## src/rtl/pipeline_hazard_ctrl.sv

```systemverilog
// Hazard and sequencing controller for a 5-stage pipeline: forwarding selects,
// load-use bubbles, taken-branch IF/ID flushes and whole-pipe freeze on memory wait.
module pipeline_hazard_ctrl #(
  parameter int unsigned REG_W = 4,
  parameter int unsigned CNT_W = 16
) (
  input  logic             clk,
  input  logic             reset,
  input  logic [REG_W-1:0] id_rn,
  input  logic [REG_W-1:0] id_rm,
  input  logic [REG_W-1:0] id_rs,
  input  logic             id_use_rn,
  input  logic             id_use_rm,
  input  logic             id_use_rs,
  input  logic [REG_W-1:0] id_rd,
  input  logic             id_rf_e,
  input  logic             id_load,
  input  logic             id_br_taken,
  input  logic             mem_busy,
  output logic             enable_pc,
  output logic             enable_ifid,
  output logic             ifid_flush,
  output logic             S,
  output logic [1:0]       fwd_a,
  output logic [1:0]       fwd_b,
  output logic [1:0]       fwd_c,
  output logic [CNT_W-1:0] stall_cnt,
  output logic [CNT_W-1:0] flush_cnt
);

  typedef enum logic [0:0] {StRun, StFreeze} state_e;

  localparam logic [REG_W-1:0] PcReg = '1;

  state_e           state_q, state_d;
  logic [REG_W-1:0] ex_rd_q, mem_rd_q, wb_rd_q;
  logic             ex_rfe_q, mem_rfe_q, wb_rfe_q;
  logic             ex_ld_q;
  logic [CNT_W-1:0] stall_cnt_q, flush_cnt_q;
  logic             load_use, frozen;

  // Only the EX-stage load flag matters: one bubble moves the load to MEM where it forwards.
  function automatic logic [1:0] fwd_sel(input logic [REG_W-1:0] src, input logic use_src,
                                         input logic [REG_W-1:0] ex_rd, input logic ex_v,
                                         input logic [REG_W-1:0] mem_rd, input logic mem_v,
                                         input logic [REG_W-1:0] wb_rd, input logic wb_v);
    if (!use_src || src == PcReg) return 2'b00;
    if (ex_v && ex_rd == src)     return 2'b01;
    if (mem_v && mem_rd == src)   return 2'b10;
    if (wb_v && wb_rd == src)     return 2'b11;
    return 2'b00;
  endfunction

  function automatic logic lu_hit(input logic [REG_W-1:0] src, input logic use_src,
                                  input logic [REG_W-1:0] ex_rd, input logic ex_ldv);
    return use_src && (src != PcReg) && ex_ldv && (ex_rd == src);
  endfunction

  always_comb begin
    fwd_a = fwd_sel(id_rn, id_use_rn, ex_rd_q, ex_rfe_q, mem_rd_q, mem_rfe_q, wb_rd_q, wb_rfe_q);
    fwd_b = fwd_sel(id_rm, id_use_rm, ex_rd_q, ex_rfe_q, mem_rd_q, mem_rfe_q, wb_rd_q, wb_rfe_q);
    fwd_c = fwd_sel(id_rs, id_use_rs, ex_rd_q, ex_rfe_q, mem_rd_q, mem_rfe_q, wb_rd_q, wb_rfe_q);
    load_use = lu_hit(id_rn, id_use_rn, ex_rd_q, ex_ld_q & ex_rfe_q) |
               lu_hit(id_rm, id_use_rm, ex_rd_q, ex_ld_q & ex_rfe_q) |
               lu_hit(id_rs, id_use_rs, ex_rd_q, ex_ld_q & ex_rfe_q);
    // The cycle mem_busy rises already holds the pipe, not just the following ones.
    frozen  = (state_q == StFreeze) || mem_busy;
    state_d = mem_busy ? StFreeze : StRun;

    enable_pc   = 1'b0;
    enable_ifid = 1'b0;
    ifid_flush  = 1'b0;
    S           = 1'b1;
    if (!reset) begin
      S = 1'b1;
    end else if (frozen) begin
      S = 1'b0;
    end else if (!load_use) begin
      enable_pc   = 1'b1;
      enable_ifid = 1'b1;
      S           = 1'b0;
      ifid_flush  = id_br_taken;
    end
  end

  always_ff @(posedge clk or negedge reset) begin
    if (!reset) begin
      state_q     <= StRun;
      ex_rd_q     <= '0;
      mem_rd_q    <= '0;
      wb_rd_q     <= '0;
      ex_rfe_q    <= 1'b0;
      mem_rfe_q   <= 1'b0;
      wb_rfe_q    <= 1'b0;
      ex_ld_q     <= 1'b0;
      stall_cnt_q <= '0;
      flush_cnt_q <= '0;
    end else begin
      state_q <= state_d;
      if (!frozen) begin
        wb_rd_q   <= mem_rd_q;
        wb_rfe_q  <= mem_rfe_q;
        mem_rd_q  <= ex_rd_q;
        mem_rfe_q <= ex_rfe_q;
        ex_rd_q   <= id_rd;
        ex_rfe_q  <= S ? 1'b0 : id_rf_e;
        ex_ld_q   <= S ? 1'b0 : id_load;
        if (load_use && stall_cnt_q != '1) stall_cnt_q <= stall_cnt_q + CNT_W'(1);
        if (!load_use && id_br_taken && flush_cnt_q != '1) begin
          flush_cnt_q <= flush_cnt_q + CNT_W'(1);
        end
      end
    end
  end

  assign stall_cnt = stall_cnt_q;
  assign flush_cnt = flush_cnt_q;

endmodule

```

## config.mk

```make
export PLATFORM = ihp-sg13g2
export DESIGN_NAME = pipeline_hazard_ctrl
export DESIGN_NICKNAME = d
export VERILOG_FILES = /design/src/rtl/pipeline_hazard_ctrl.sv
export SDC_FILE = /design/constraint.sdc
export NUM_CORES = 1
export LEC_CHECK = 0
export ABC_AREA = 1
export ABC_CLOCK_PERIOD_IN_PS = 2400
export BUFFER_PORTS_ARGS = -buffer_cell sg13g2_buf_2
export CAP_MARGIN = 40
export CORE_MARGIN = 20
export CORE_UTILIZATION = 42
export DETAILED_ROUTE_END_ITERATION = 16
export PLACE_DENSITY_LB_ADDON = 0.1
export SYNTH_ARGS = -nofsm -noshare
export SYNTH_HDL_FRONTEND = slang
export SYNTH_SLANG_ARGS = --single-unit
```

## constraint.sdc

```tcl
create_clock -name clk -period 2.4 [get_ports clk]
set_input_delay 0 -clock clk [delete_from_list [all_inputs] [get_ports clk]]
set_output_delay 0 -clock clk [all_outputs]
set_load 0.02 [all_outputs]
```

* Yosys cells after proc, flatten, opt, wreduce, memory -nomap -nowiden
Cells that the tools add are included.
Storage, ports and cells: bits in latches 0, flip-flop bits (word level) 49, output and inout port bits 42, bits in read-only memories 0, memories kept 0, bits in writable memories 0, input bits 25, word-level logic and storage cells 130
Cells by class: $mul 0, mux-type cells 66, divide/modulo/power cells 0, $lt $le $gt $ge 0, shift-type cells 0, equal/unequal tests 17, reductions and logical operators 31, bitwise logic cells 4, add/subtract/negate cells 2
Operator list (number):
- two-way mux 2 bit | 24
- two-way mux 1 bit | 42
- equality test 4 bit | 9
- adder 16 x 1 -> 16 bit (second input constant) | 2
- != test 16 bit (second input constant) | 2
- logical AND 1 bit | 21
- equality test 4 bit (second input constant) | 3
- != test 4 bit (second input constant) | 3
- zero test 1 bit | 4
- logical OR 1 bit | 4
- AND reduction 2 bit | 2
- OR 1 bit | 2
- bitwise AND 1 bit | 1
- inverter 1 bit | 1

* Logic depth before layout (Yosys ltp)
Gate-level depths: netlist of the first run.
depth after elaboration 13, mapped depth 12, mapped depth without buffers 11

* Least setup slack after synthesis of the first run
OpenSTA, ideal clock, no wires.
kind register to register, start reg stall_cnt_q[0], in the netlist stall_cnt[0], end reg stall_cnt_q[4], in the netlist stall_cnt[4], stages on the path, launching flop included 12, period minus slack after synthesis 1.740 ns, data required time 2.281 ns, path buffers 1, path slack 0.660 ns, data arrival time 1.622 ns, library setup time 0.119 ns, path through dfrbpq_1 nand2_2 nor3_2 nand4_1 nor3_2 nand3_1 nor3_2 nand3_1 nand2_2 buf_8 nand2_2 nand2_2
On the way: longest elaborated chain between the ends 3, elaborated cells on any way between the ends 4, classes of those cells add/sub (1); eq/ne (1); reduce/logical (2)
Ends and longest elaborated chain:
- from (decl) | RTL line 39 | logic [CNT_W-1:0] stall_cnt_q, flush_cnt_q;
- from (signal assigned) | RTL line 108 | if (load_use && stall_cnt_q != '1) stall_cnt_q <= stall_cnt_q + CNT_W'(1);
- parallel branches: the longest is 3 deep, another holds adder 16 x 1 -> 16 bit
Several ways; the timed one is not identified. A chain may end at the register's enable or synchronous reset.

* Worst setup path after layout of the first run
start reg stall_cnt_q[0], in the netlist stall_cnt[0], end reg stall_cnt_q[7], in the netlist stall_cnt[7]
The elaborated chain is that of the path after synthesis.

==> impl_metrics.env, run 1 <==
export IMPL_status="completed"
export IMPL_post_place_cells=455
export IMPL_crit_required_ps=2530
export IMPL_ctsLongestPathBuffers=2
export IMPL_p_leak_nw=408
export IMPL_cts_sinks=49
export IMPL_cts_tree="built"
export IMPL_clkTransAtPathRegs_ps=50
export IMPL_grt_total_usage_pct=6.31
export IMPL_die_y_um=154
export IMPL_combPwrFrac_pct=14.6
export IMPL_postCtsSetupRepairBufs=0
export IMPL_p_sw_uw=395
export IMPL_die_area_um2=23700
export IMPL_initial_core_util_pct=43.8
export IMPL_rsz0062_at_grt="false"
export IMPL_h_tree_depth=3
export IMPL_root_buffer="buf_4"
export IMPL_path_class="flop to flop"
export IMPL_fillCellCount=736
export IMPL_worstPathArrival_ps=2120
export IMPL_syn_area_per_cell_um2=14.4
export IMPL_path_max_fanout=8
export IMPL_finalHoldViolCount=0
export IMPL_maxSlewViolCount=0
export IMPL_gp_congestion=0.505
export IMPL_final_cells=479
export IMPL_drc=0
export IMPL_dp_hpwl_um=8630
export IMPL_numCtsBuffers=9
export IMPL_grt_antenna_before_repair=0
export IMPL_min_period_over_period_pct=82.9
export IMPL_drtAntennaViolNets=0
export IMPL_grt_pass1_wl_um=17200
export IMPL_maxCapViolations=0
export IMPL_worstSkewPairLatency_ps=240
export IMPL_power_mw=1.85
export IMPL_synth_warnings=1
export IMPL_netlist_instances=378
export IMPL_worstHoldPathType="input pin to flop"
export IMPL_grt_ovfl_total=0
export IMPL_cellPowerDensity_nw_per_um2=289
export IMPL_power_frac_seq_pct=67.4
export IMPL_finalNetCount=499
export IMPL_via_per_inst=5.56
export IMPL_post_route_min_period_ps=1990
export IMPL_fin_setup_tns_ps=0
export IMPL_crit_path_end_kind="flop"
export IMPL_num_vias=2661
export IMPL_fin_util_pct=51.4
export IMPL_fin_area_um2=6410
export IMPL_wl_um=11000
export IMPL_antenna_cells=0
export IMPL_drt_pre_antenna_iters=4
export IMPL_coreArea_um2=12500
export IMPL_rows=29
export IMPL_place_ws_ps=397
export IMPL_dieWidth_um=154
export IMPL_grt_pass1_vias=2692
export IMPL_skew_ps=9.18
export IMPL_wire_per_inst_um=22.9
export IMPL_clock_power_share_pct=18.0
export IMPL_worstSetupStartpointType="flop"
export IMPL_fmax_mhz=503
export IMPL_tightest_slew_ps=261
export IMPL_drtIter0Drc=105
export IMPL_ys_seq_area_share_pct=44.0
export IMPL_drive_above_1_share_pct=22.1
export IMPL_swShare_pct=21.3
export IMPL_ir_drop_uv=2640
export IMPL_netlist_area_um2=5460
export IMPL_place_area_um2=6110
export IMPL_ys_ff_latch=49
export IMPL_fin_ws_ps=411
export IMPL_nWellTaps=0
export IMPL_holdWs_ps=24.1
export IMPL_synth_fp_nets=403
export IMPL_max_slew_margin_pct=89.6
export IMPL_port_buffers=66
export IMPL_area_growth_pct=17.4
export IMPL_ys_types=24
export IMPL_setup_violations=0
export IMPL_internal_power_mw=1.46
export IMPL_ios=67
export IMPL_grt_max_degree=9
export IMPL_cts_resized=0
export IMPL_drv_fanout=0
[power groups by stage]
stage          clock network (mW)  registers (mW)  logic [mW]
6_report                    0.333            1.25       0.271
3_5_place_dp                    0            1.26       0.265
4_1_cts                     0.348            1.25       0.274
5_1_grt                     0.377            1.26       0.301
3_3_place_gp                    0            1.26       0.265
2_1_floorplan                   0            1.26       0.156
[critical path: stages, from the launching register on]
cell,delay [ps]
dfrbpq_1,240
nand2_2,100
nor3_2,170
nand4_1,250
nor3_2,170
nand3_1,210
nor3_2,170
nand3_1,140
buf_1,150
buf_1,160
nand3_1,70
nand2_2,60
[flip-flops by register name, summed over array words and instances (netlist names)]
register	count
mem_rd_q	4
state_q	1
flush_cnt	16
wb_rfe_q	1
ex_rfe_q	1
ex_ld_q	1
ex_rd_q	4
stall_cnt	16
wb_rd_q	4
mem_rfe_q	1
[timing repair]
| action | in CTS | in global routing |
|---|---|---|
| endpoints found under the hold margin | 7 | 4 |
| hold buffers | 7 | 1 |
| setup endpoints to repair | 0 | 0 |
[cell usage in the layout (no fill, tap or decap)]
cell and instances:
mux2_1 4, nor2b_1 19, o21ai_1 27, nand3_1 37, nand4_1 6, dfrbpq_1 49
buf_1 21, xor2_1 16, nor4_1 6, nand2b_1 7, buf_2 67, nor3_1 5
and2_1 2, a22oi_1 2, nor3_2 6, nand2_2 24, inv_1 43, a21oi_1 16
xnor2_1 20, buf_4 9, nor2_1 20, nand3b_1 1, nand2_1 64, dlygate4sd3_1 8
[per-layer routing]
metal	GRT usage, %	up-vias	wire (um)	share of wire, %
Metal5	0	-	0	0
Metal4	0.0581	0	160	1.5
Metal3	10.2	37	5040	46
Metal2	15.7	1158	5760	53
Metal1	-	1466	-	-
[path summary, 6_finish.rpt]
kind	from	end	slack (ps)	cells past startpoint
max	stall_cnt[0]	stall_cnt[7]	410	11
min	id_br_taken	flush_cnt[15]	20	3
max reg2reg	stall_cnt[0]	stall_cnt[7]	410	11
min reg2reg	stall_cnt[3]	stall_cnt[3]	310	2
max in group asynchronous	reset	stall_cnt[1]	1510	4
min in group asynchronous	reset	flush_cnt[5]	370	2
[cells in the mapped netlist (all sizes together)]
cell	instances	area, um^2
xnor2	20	290
nand3	37	336
nand2b	7	63.5
a21oi	16	145
a22oi	2	21.7
nor3	11	143
nor2	20	145
nor4	6	65.3
and2	2	18.1
o21ai	27	245
nand3b	1	12.7
mux2	4	72.6
xor2	16	232
nand4	6	65.3
nor2b	19	172
dfrbpq	49	2400
inv	36	196
nand2	88	726
buf	11	109
[cell type report]
cell class                 instances  area, um^2  share of cell area, %
clock buffer                       9         131                   2.04
inverter                          36         196                   3.06
clock inverter                     7        38.1                  0.594
multi-input combinational        282        2750                   43.0
sequential                        49        2400                   37.4
timing repair buffer              96         891                   13.9
[cells by family (layout without fill, tap and decap cells)]
| group | Yosys count | count (layout) | synth area share (%) |
|---|---|---|---|
| AND/OR/NAND/NOR | 197 | 197 | 32.0 |
| flip-flops | 49 | 49 | 44.0 |
| buffers and inverters | 47 | 148 | 5.58 |
| AO/OA/AOI/OAI | 45 | 45 | 7.54 |
| XOR/XNOR | 36 | 36 | 9.57 |
| multiplexers | 4 | 4 | 1.33 |
(Power assumes the default switching activity.)
==> run 2, diff against run 1 <==
--- a/config.mk
+++ b/config.mk
@@ -6,7 +6,7 @@
 export NUM_CORES = 1
 export LEC_CHECK = 0
 export ABC_AREA = 1
-export ABC_CLOCK_PERIOD_IN_PS = 2400
+export ABC_CLOCK_PERIOD_IN_PS = 1700
 export BUFFER_PORTS_ARGS = -buffer_cell sg13g2_buf_2
 export CAP_MARGIN = 40
 export CORE_MARGIN = 20
==> constraint.sdc (replaced) <==
create_clock -name clk -period 1.7 [get_ports clk]
set_input_delay 0 -clock clk [delete_from_list [all_inputs] [get_ports clk]]
set_output_delay 0 -clock clk [all_outputs]
set_load 0.02 [all_outputs]
==> impl_metrics.env, run 2 (synthesized netlist as in run 1, its figures left out) <==
export IMPL_status="completed"
export IMPL_dieWidth_um=154
export IMPL_use_metal3_pct=10.6
export IMPL_initial_core_util_pct=43.8
export IMPL_drtAntennaViolNets=0
export IMPL_cts_tree="built"
export IMPL_skew_ps=9.10
export IMPL_area_growth_pct=21.9
export IMPL_min_period_over_period_pct=92.0
export IMPL_p_leak_nw=391
export IMPL_post_route_min_period_ps=1560
export IMPL_grt_total_usage_pct=6.37
export IMPL_dp_hpwl_um=8690
export IMPL_coreArea_um2=12500
export IMPL_tightest_slew_ps=274
export IMPL_post_place_cells=468
export IMPL_worstSetupStartpointType="flop"
export IMPL_max_slew_margin_pct=89.1
export IMPL_die_area_um2=23700
export IMPL_h_tree_depth=3
export IMPL_via_per_inst=5.46
export IMPL_wl_um=11000
export IMPL_maxSlewViolCount=0
export IMPL_crit_required_ps=1820
export IMPL_gp_congestion=0.519
export IMPL_grt_antenna_before_repair=0
export IMPL_cellPowerDensity_nw_per_um2=395
export IMPL_fin_util_pct=53.4
export IMPL_finalHoldViolCount=0
export IMPL_fmax_mhz=640
export IMPL_worstHoldPathType="input pin to flop"
export IMPL_fillCellCount=747
export IMPL_num_vias=2740
export IMPL_final_common_cell="buf_2"
export IMPL_worstPathArrival_ps=1690
export IMPL_grt_ovfl_total=0
export IMPL_die_y_um=154
export IMPL_nWellTaps=0
export IMPL_grtUsagemetal4_pct=0
export IMPL_final_cells=502
export IMPL_numCtsBuffers=9
export IMPL_finalNetCount=522
export IMPL_worstSkewPairLatency_ps=240
export IMPL_maxCapViolations=0
export IMPL_busiest_layer="Metal2"
export IMPL_grt_max_degree=9
export IMPL_ctsLongestPathBuffers=2
export IMPL_regToRegSetupSlack_ps=140
export IMPL_path_class="flop to flop"
export IMPL_rsz0062_at_grt="true"
export IMPL_grt_pass1_vias=2879
export IMPL_rows=29
export IMPL_holdWs_ps=242
export IMPL_ios=67
export IMPL_drt_pre_antenna_iters=4
export IMPL_layout_common_cells="buf_2 (71), nand2_1 (64), inv_1 (43), dfrbpq_1 (39)"
export IMPL_setup_violations=0
export IMPL_drtIter0Drc=80
export IMPL_drc=0
export IMPL_drv_fanout=0
export IMPL_use_metal2_pct=15.5
export IMPL_grt_pass1_wl_um=17400
export IMPL_root_buffer="buf_4"
export IMPL_antenna_cells=0
export IMPL_wire_per_inst_um=21.9
export IMPL_drive_above_1_share_pct=24.7
export IMPL_ir_drop_uv=7650
export IMPL_cts_sinks=49
export IMPL_clkTransAtPathRegs_ps=50
export IMPL_port_buffers=66
export IMPL_path_max_fanout=8
export IMPL_crit_path_end_kind="flop"
run 2: changes by cell type in the layout (fill, tap and decap cells not counted):
cell	delta
buf_1	+16
dfrbpq_1	-10
dfrbpq_2	+10
buf_2	+4
buf_8	+2
dlygate4sd3_1	+1
nor2b_1	-1
nor2b_2	+1
nor3_1	-1
nor3_2	+1
run 2: cell type report:
class | count | area [um^2] | area share [%]
repair buffers | 119 | 1110 | 16.6
multi-input cells | 282 | 2770 | 41.5
flip-flops and latches | 49 | 2420 | 36.3
clock buffers | 9 | 131 | 1.96
clock inverters | 7 | 38.1 | 0.573
inverters | 36 | 196 | 2.94
run 2: critical path, cell delays in order, from the launching register on:
cell and delay (ps):
dfrbpq_2 220, nand2_2 80, nor3_2 90, nand4_1 160, nor3_2 170, nand3_1 140, nor3_2 110, nand3_1 160
buf_1 100, buf_2 110, nand3_1 60, nand2_2 50
run 2: routing by layer:
layer	wire length (um)	part of all wire, %
Metal3	5230	48
Metal2	5620	51
Metal4	146	1.3
Metal5	0	0
run 2: stage by stage:
stage	total power, mW	area (um^2)	setup TNS, ps	worst slack [ps]
2_1_floorplan	2.01	5480	0	0.836
3_3_place_gp	2.15	6260	0	21.0
3_5_place_dp	2.16	6260	-32.3	-18.4
4_1_cts	2.65	6580	0	32.0
5_1_grt	2.75	6660	-270	-33.0
6_report	2.63	6660	0	137
run 2: timing repair:
item | 4_1_cts | 5_1_grt
setup endpoints to repair | 3 | 20
resized for setup | 1 | 5
setup buffers | 1 | 8
hold endpoints to repair | 10 | 0
pin swaps | 0 | 6
hold buffers | 9 | 0
gates cloned | 0 | 0
run 2: path summary, 6_finish.rpt:
kind                              startpoint            to  cells after the start
worst max-delay path            stall_cnt[0]  stall_cnt[7]                     11
worst min-delay path                mem_busy       state_q                      2
worst max register to register  stall_cnt[0]  stall_cnt[7]                     11
worst min register to register  flush_cnt[3]  flush_cnt[3]                      2
max in group asynchronous              reset  stall_cnt[5]                      4
min in group asynchronous              reset  flush_cnt[4]                      2
run 2: power breakdown:
group / total, mW / internal [mW] / switching [mW]
combinational: 0.389 / 0.181 / 0.208
sequential: 1.77 / 1.68 / 0.0866
clock: 0.474 / 0.208 / 0.266
==> run 3, diff against run 2 <==
--- a/config.mk
+++ b/config.mk
@@ -7,7 +7,7 @@
 export LEC_CHECK = 0
 export ABC_AREA = 1
 export ABC_CLOCK_PERIOD_IN_PS = 1700
-export BUFFER_PORTS_ARGS = -buffer_cell sg13g2_buf_2
+export BUFFER_PORTS_ARGS = -buffer_cell sg13g2_buf_1
 export CAP_MARGIN = 40
 export CORE_MARGIN = 20
 export CORE_UTILIZATION = 42
==> impl_metrics.env, run 3 (synthesized netlist as in run 1, its figures left out) <==
export IMPL_cellPowerDensity_nw_per_um2=390
export IMPL_p_sw_uw=558
export IMPL_tightest_slew_ps=317
export IMPL_max_slew_margin_pct=87.4
export IMPL_cts_sinks=49
export IMPL_worstPathArrival_ps=1700
export IMPL_die_area_um2=23700
export IMPL_crit_buf_inv=2
export IMPL_grt_ovfl_total=0
export IMPL_dieWidth_um=154
export IMPL_grt_pass1_wl_um=18000
export IMPL_grt_antenna_before_repair=0
export IMPL_swShare_pct=21.3
export IMPL_fillCellCount=738
export IMPL_crit_path_end_kind="flop"
export IMPL_fin_setup_tns_ps=0
export IMPL_finalNetCount=536
export IMPL_clock_power_share_pct=17.9
export IMPL_antenna_cells=0
export IMPL_numCtsBuffers=9
export IMPL_min_period_over_period_pct=93.2
export IMPL_place_ws_ps=-55.4
export IMPL_worstSkewPairLatency_ps=230
export IMPL_nWellTaps=0
export IMPL_grtUsagemetal4_pct=0
export IMPL_coreArea_um2=12500
export IMPL_holdPathEnd="flush_cnt[15]"
export IMPL_dp_hpwl_um=8860
export IMPL_die_y_um=154
export IMPL_crit_required_ps=1820
export IMPL_crit_family="simple AND/OR/NAND/NOR gates"
export IMPL_maxCapViolations=0
export IMPL_ctsLongestPathBuffers=2
export IMPL_num_vias=2833
export IMPL_fin_ws_ps=115
export IMPL_setup_violations=0
export IMPL_cts_tree="built"
export IMPL_skew_ps=5.05
export IMPL_crit_chain="nand2_2 -> nor3_2 -> nand4_1 -> nor3_2 -> nand3_1 -> nor3_2 -> nand3_1 -> buf_2 -> buf_8 -> nand3_1 -> nand2_2"
export IMPL_worstSetupStartpointType="flop"
export IMPL_via_per_inst=5.49
export IMPL_critPathSlowestCell="dfrbpq_2"
export IMPL_initial_core_util_pct=43.8
export IMPL_finalHoldViolCount=0
export IMPL_rows=29
export IMPL_ios=67
export IMPL_r2r_start="stall_cnt[0]"
export IMPL_layout_common_cells="buf_1 (115), nand2_1 (64), inv_1 (43), dfrbpq_1 (39), nand3_1 (37)"
export IMPL_wire_per_inst_um=22.0
export IMPL_regToRegSetupSlack_ps=120
export IMPL_drtIter0Drc=110
export IMPL_post_route_min_period_ps=1580
export IMPL_grt_total_usage_pct=6.58
export IMPL_use_metal2_pct=16.1
export IMPL_grt_max_degree=9
export IMPL_clkTransAtPathRegs_ps=50
export IMPL_combPwrFrac_pct=14.7
export IMPL_r2r_cells=11
export IMPL_drv_fanout=0
export IMPL_final_common_cell="buf_1"
export IMPL_worstHoldPathType="input pin to flop"
export IMPL_port_buffers=66
export IMPL_gp_congestion=0.516
export IMPL_p_leak_nw=387
export IMPL_area_growth_pct=22.7
export IMPL_drc=0
export IMPL_fmax_mhz=631
export IMPL_slowest_delay_ps=210
export IMPL_ir_drop_uv=11800
export IMPL_drive_above_1_share_pct=12.0
export IMPL_crit_start="stall_cnt[0]"
export IMPL_hold_depth=3
export IMPL_grt_pass1_vias=2884
export IMPL_root_buffer="buf_4"
export IMPL_power_frac_seq_pct=67.4
export IMPL_worstHoldStart="id_br_taken"
export IMPL_use_metal3_pct=10.9
export IMPL_path_max_fanout=8
export IMPL_h_tree_depth=3
export IMPL_wl_um=11400
export IMPL_status="completed"
export IMPL_r2r_end="stall_cnt[4]"
export IMPL_busiest_layer="Metal2"
export IMPL_drt_pre_antenna_iters=4
export IMPL_maxSlewViolCount=0
export IMPL_internal_power_mw=2.06
export IMPL_drtAntennaViolNets=0
export IMPL_path_class="flop to flop"
## run 3: tightest hold or removal path: stages
cell     delay, ps
buf_1           70
nand3_1         90
o21ai_1         70
## run 3: final cells by class
| type | count | area [um^2] | area share, % |
|---|---|---|---|
| multi-input combinational | 282 | 2770 | 41.3 |
| sequential | 49 | 2420 | 36.1 |
| timing repair buffer | 133 | 1150 | 17.2 |
| inverter | 36 | 196 | 2.92 |
| clock buffer | 9 | 131 | 1.95 |
| clock inverter | 7 | 38.1 | 0.569 |
## run 3: power by group through the flow
stage	Combinational (mW)	Sequential (mW)	Clock, mW
floorplan	0.222	1.79	0
global placement	0.363	1.78	0
detailed placement	0.367	1.78	0
CTS	0.381	1.76	0.484
global route	0.429	1.77	0.532
finish	0.384	1.76	0.467
## run 3: worst max path at each step
stage | endpoint | slack, ps | cells after the start
floorplan | flush_cnt[9] | 0.8 | 12
global placement | stall_cnt[10] | -30 | 11
detailed placement | stall_cnt[9] | -60 | 11
CTS | S | 4 | 11
global route | stall_cnt[8] | -50 | 11
finish | stall_cnt[4] | 120 | 11
## run 3: per-stage QoR
step / util [%] / hold WS (ps) / power [mW] / area [um^2] / instances
5_1_grt: 53.7 / 22.2 / 2.74 / 6700 / 516
2_1_floorplan: - / 32.2 / 2.01 / 5480 / 378
3_5_place_dp: 49.5 / 113 / 2.15 / 6170 / 468
4_1_cts: 51.9 / 16.4 / 2.63 / 6480 / 492
3_3_place_gp: 49.5 / 111 / 2.14 / 6170 / 468
6_report: 53.7 / 34.2 / 2.62 / 6700 / 516
## run 3: timing repair
item | CTS | global route
gates resized for setup | 3 | 9
endpoints found under the setup margin | 9 | 13
hold endpoints to repair | 7 | 0
hold buffers | 7 | 0
setup buffers | 1 | 24
pin swaps | 0 | 7
## run 3: per-layer routing
layer,vias to the layer above,routed length [um]
Metal1,1546,-
Metal2,1261,5870
Metal3,26,5390
Metal4,0,94
Metal5,-,0
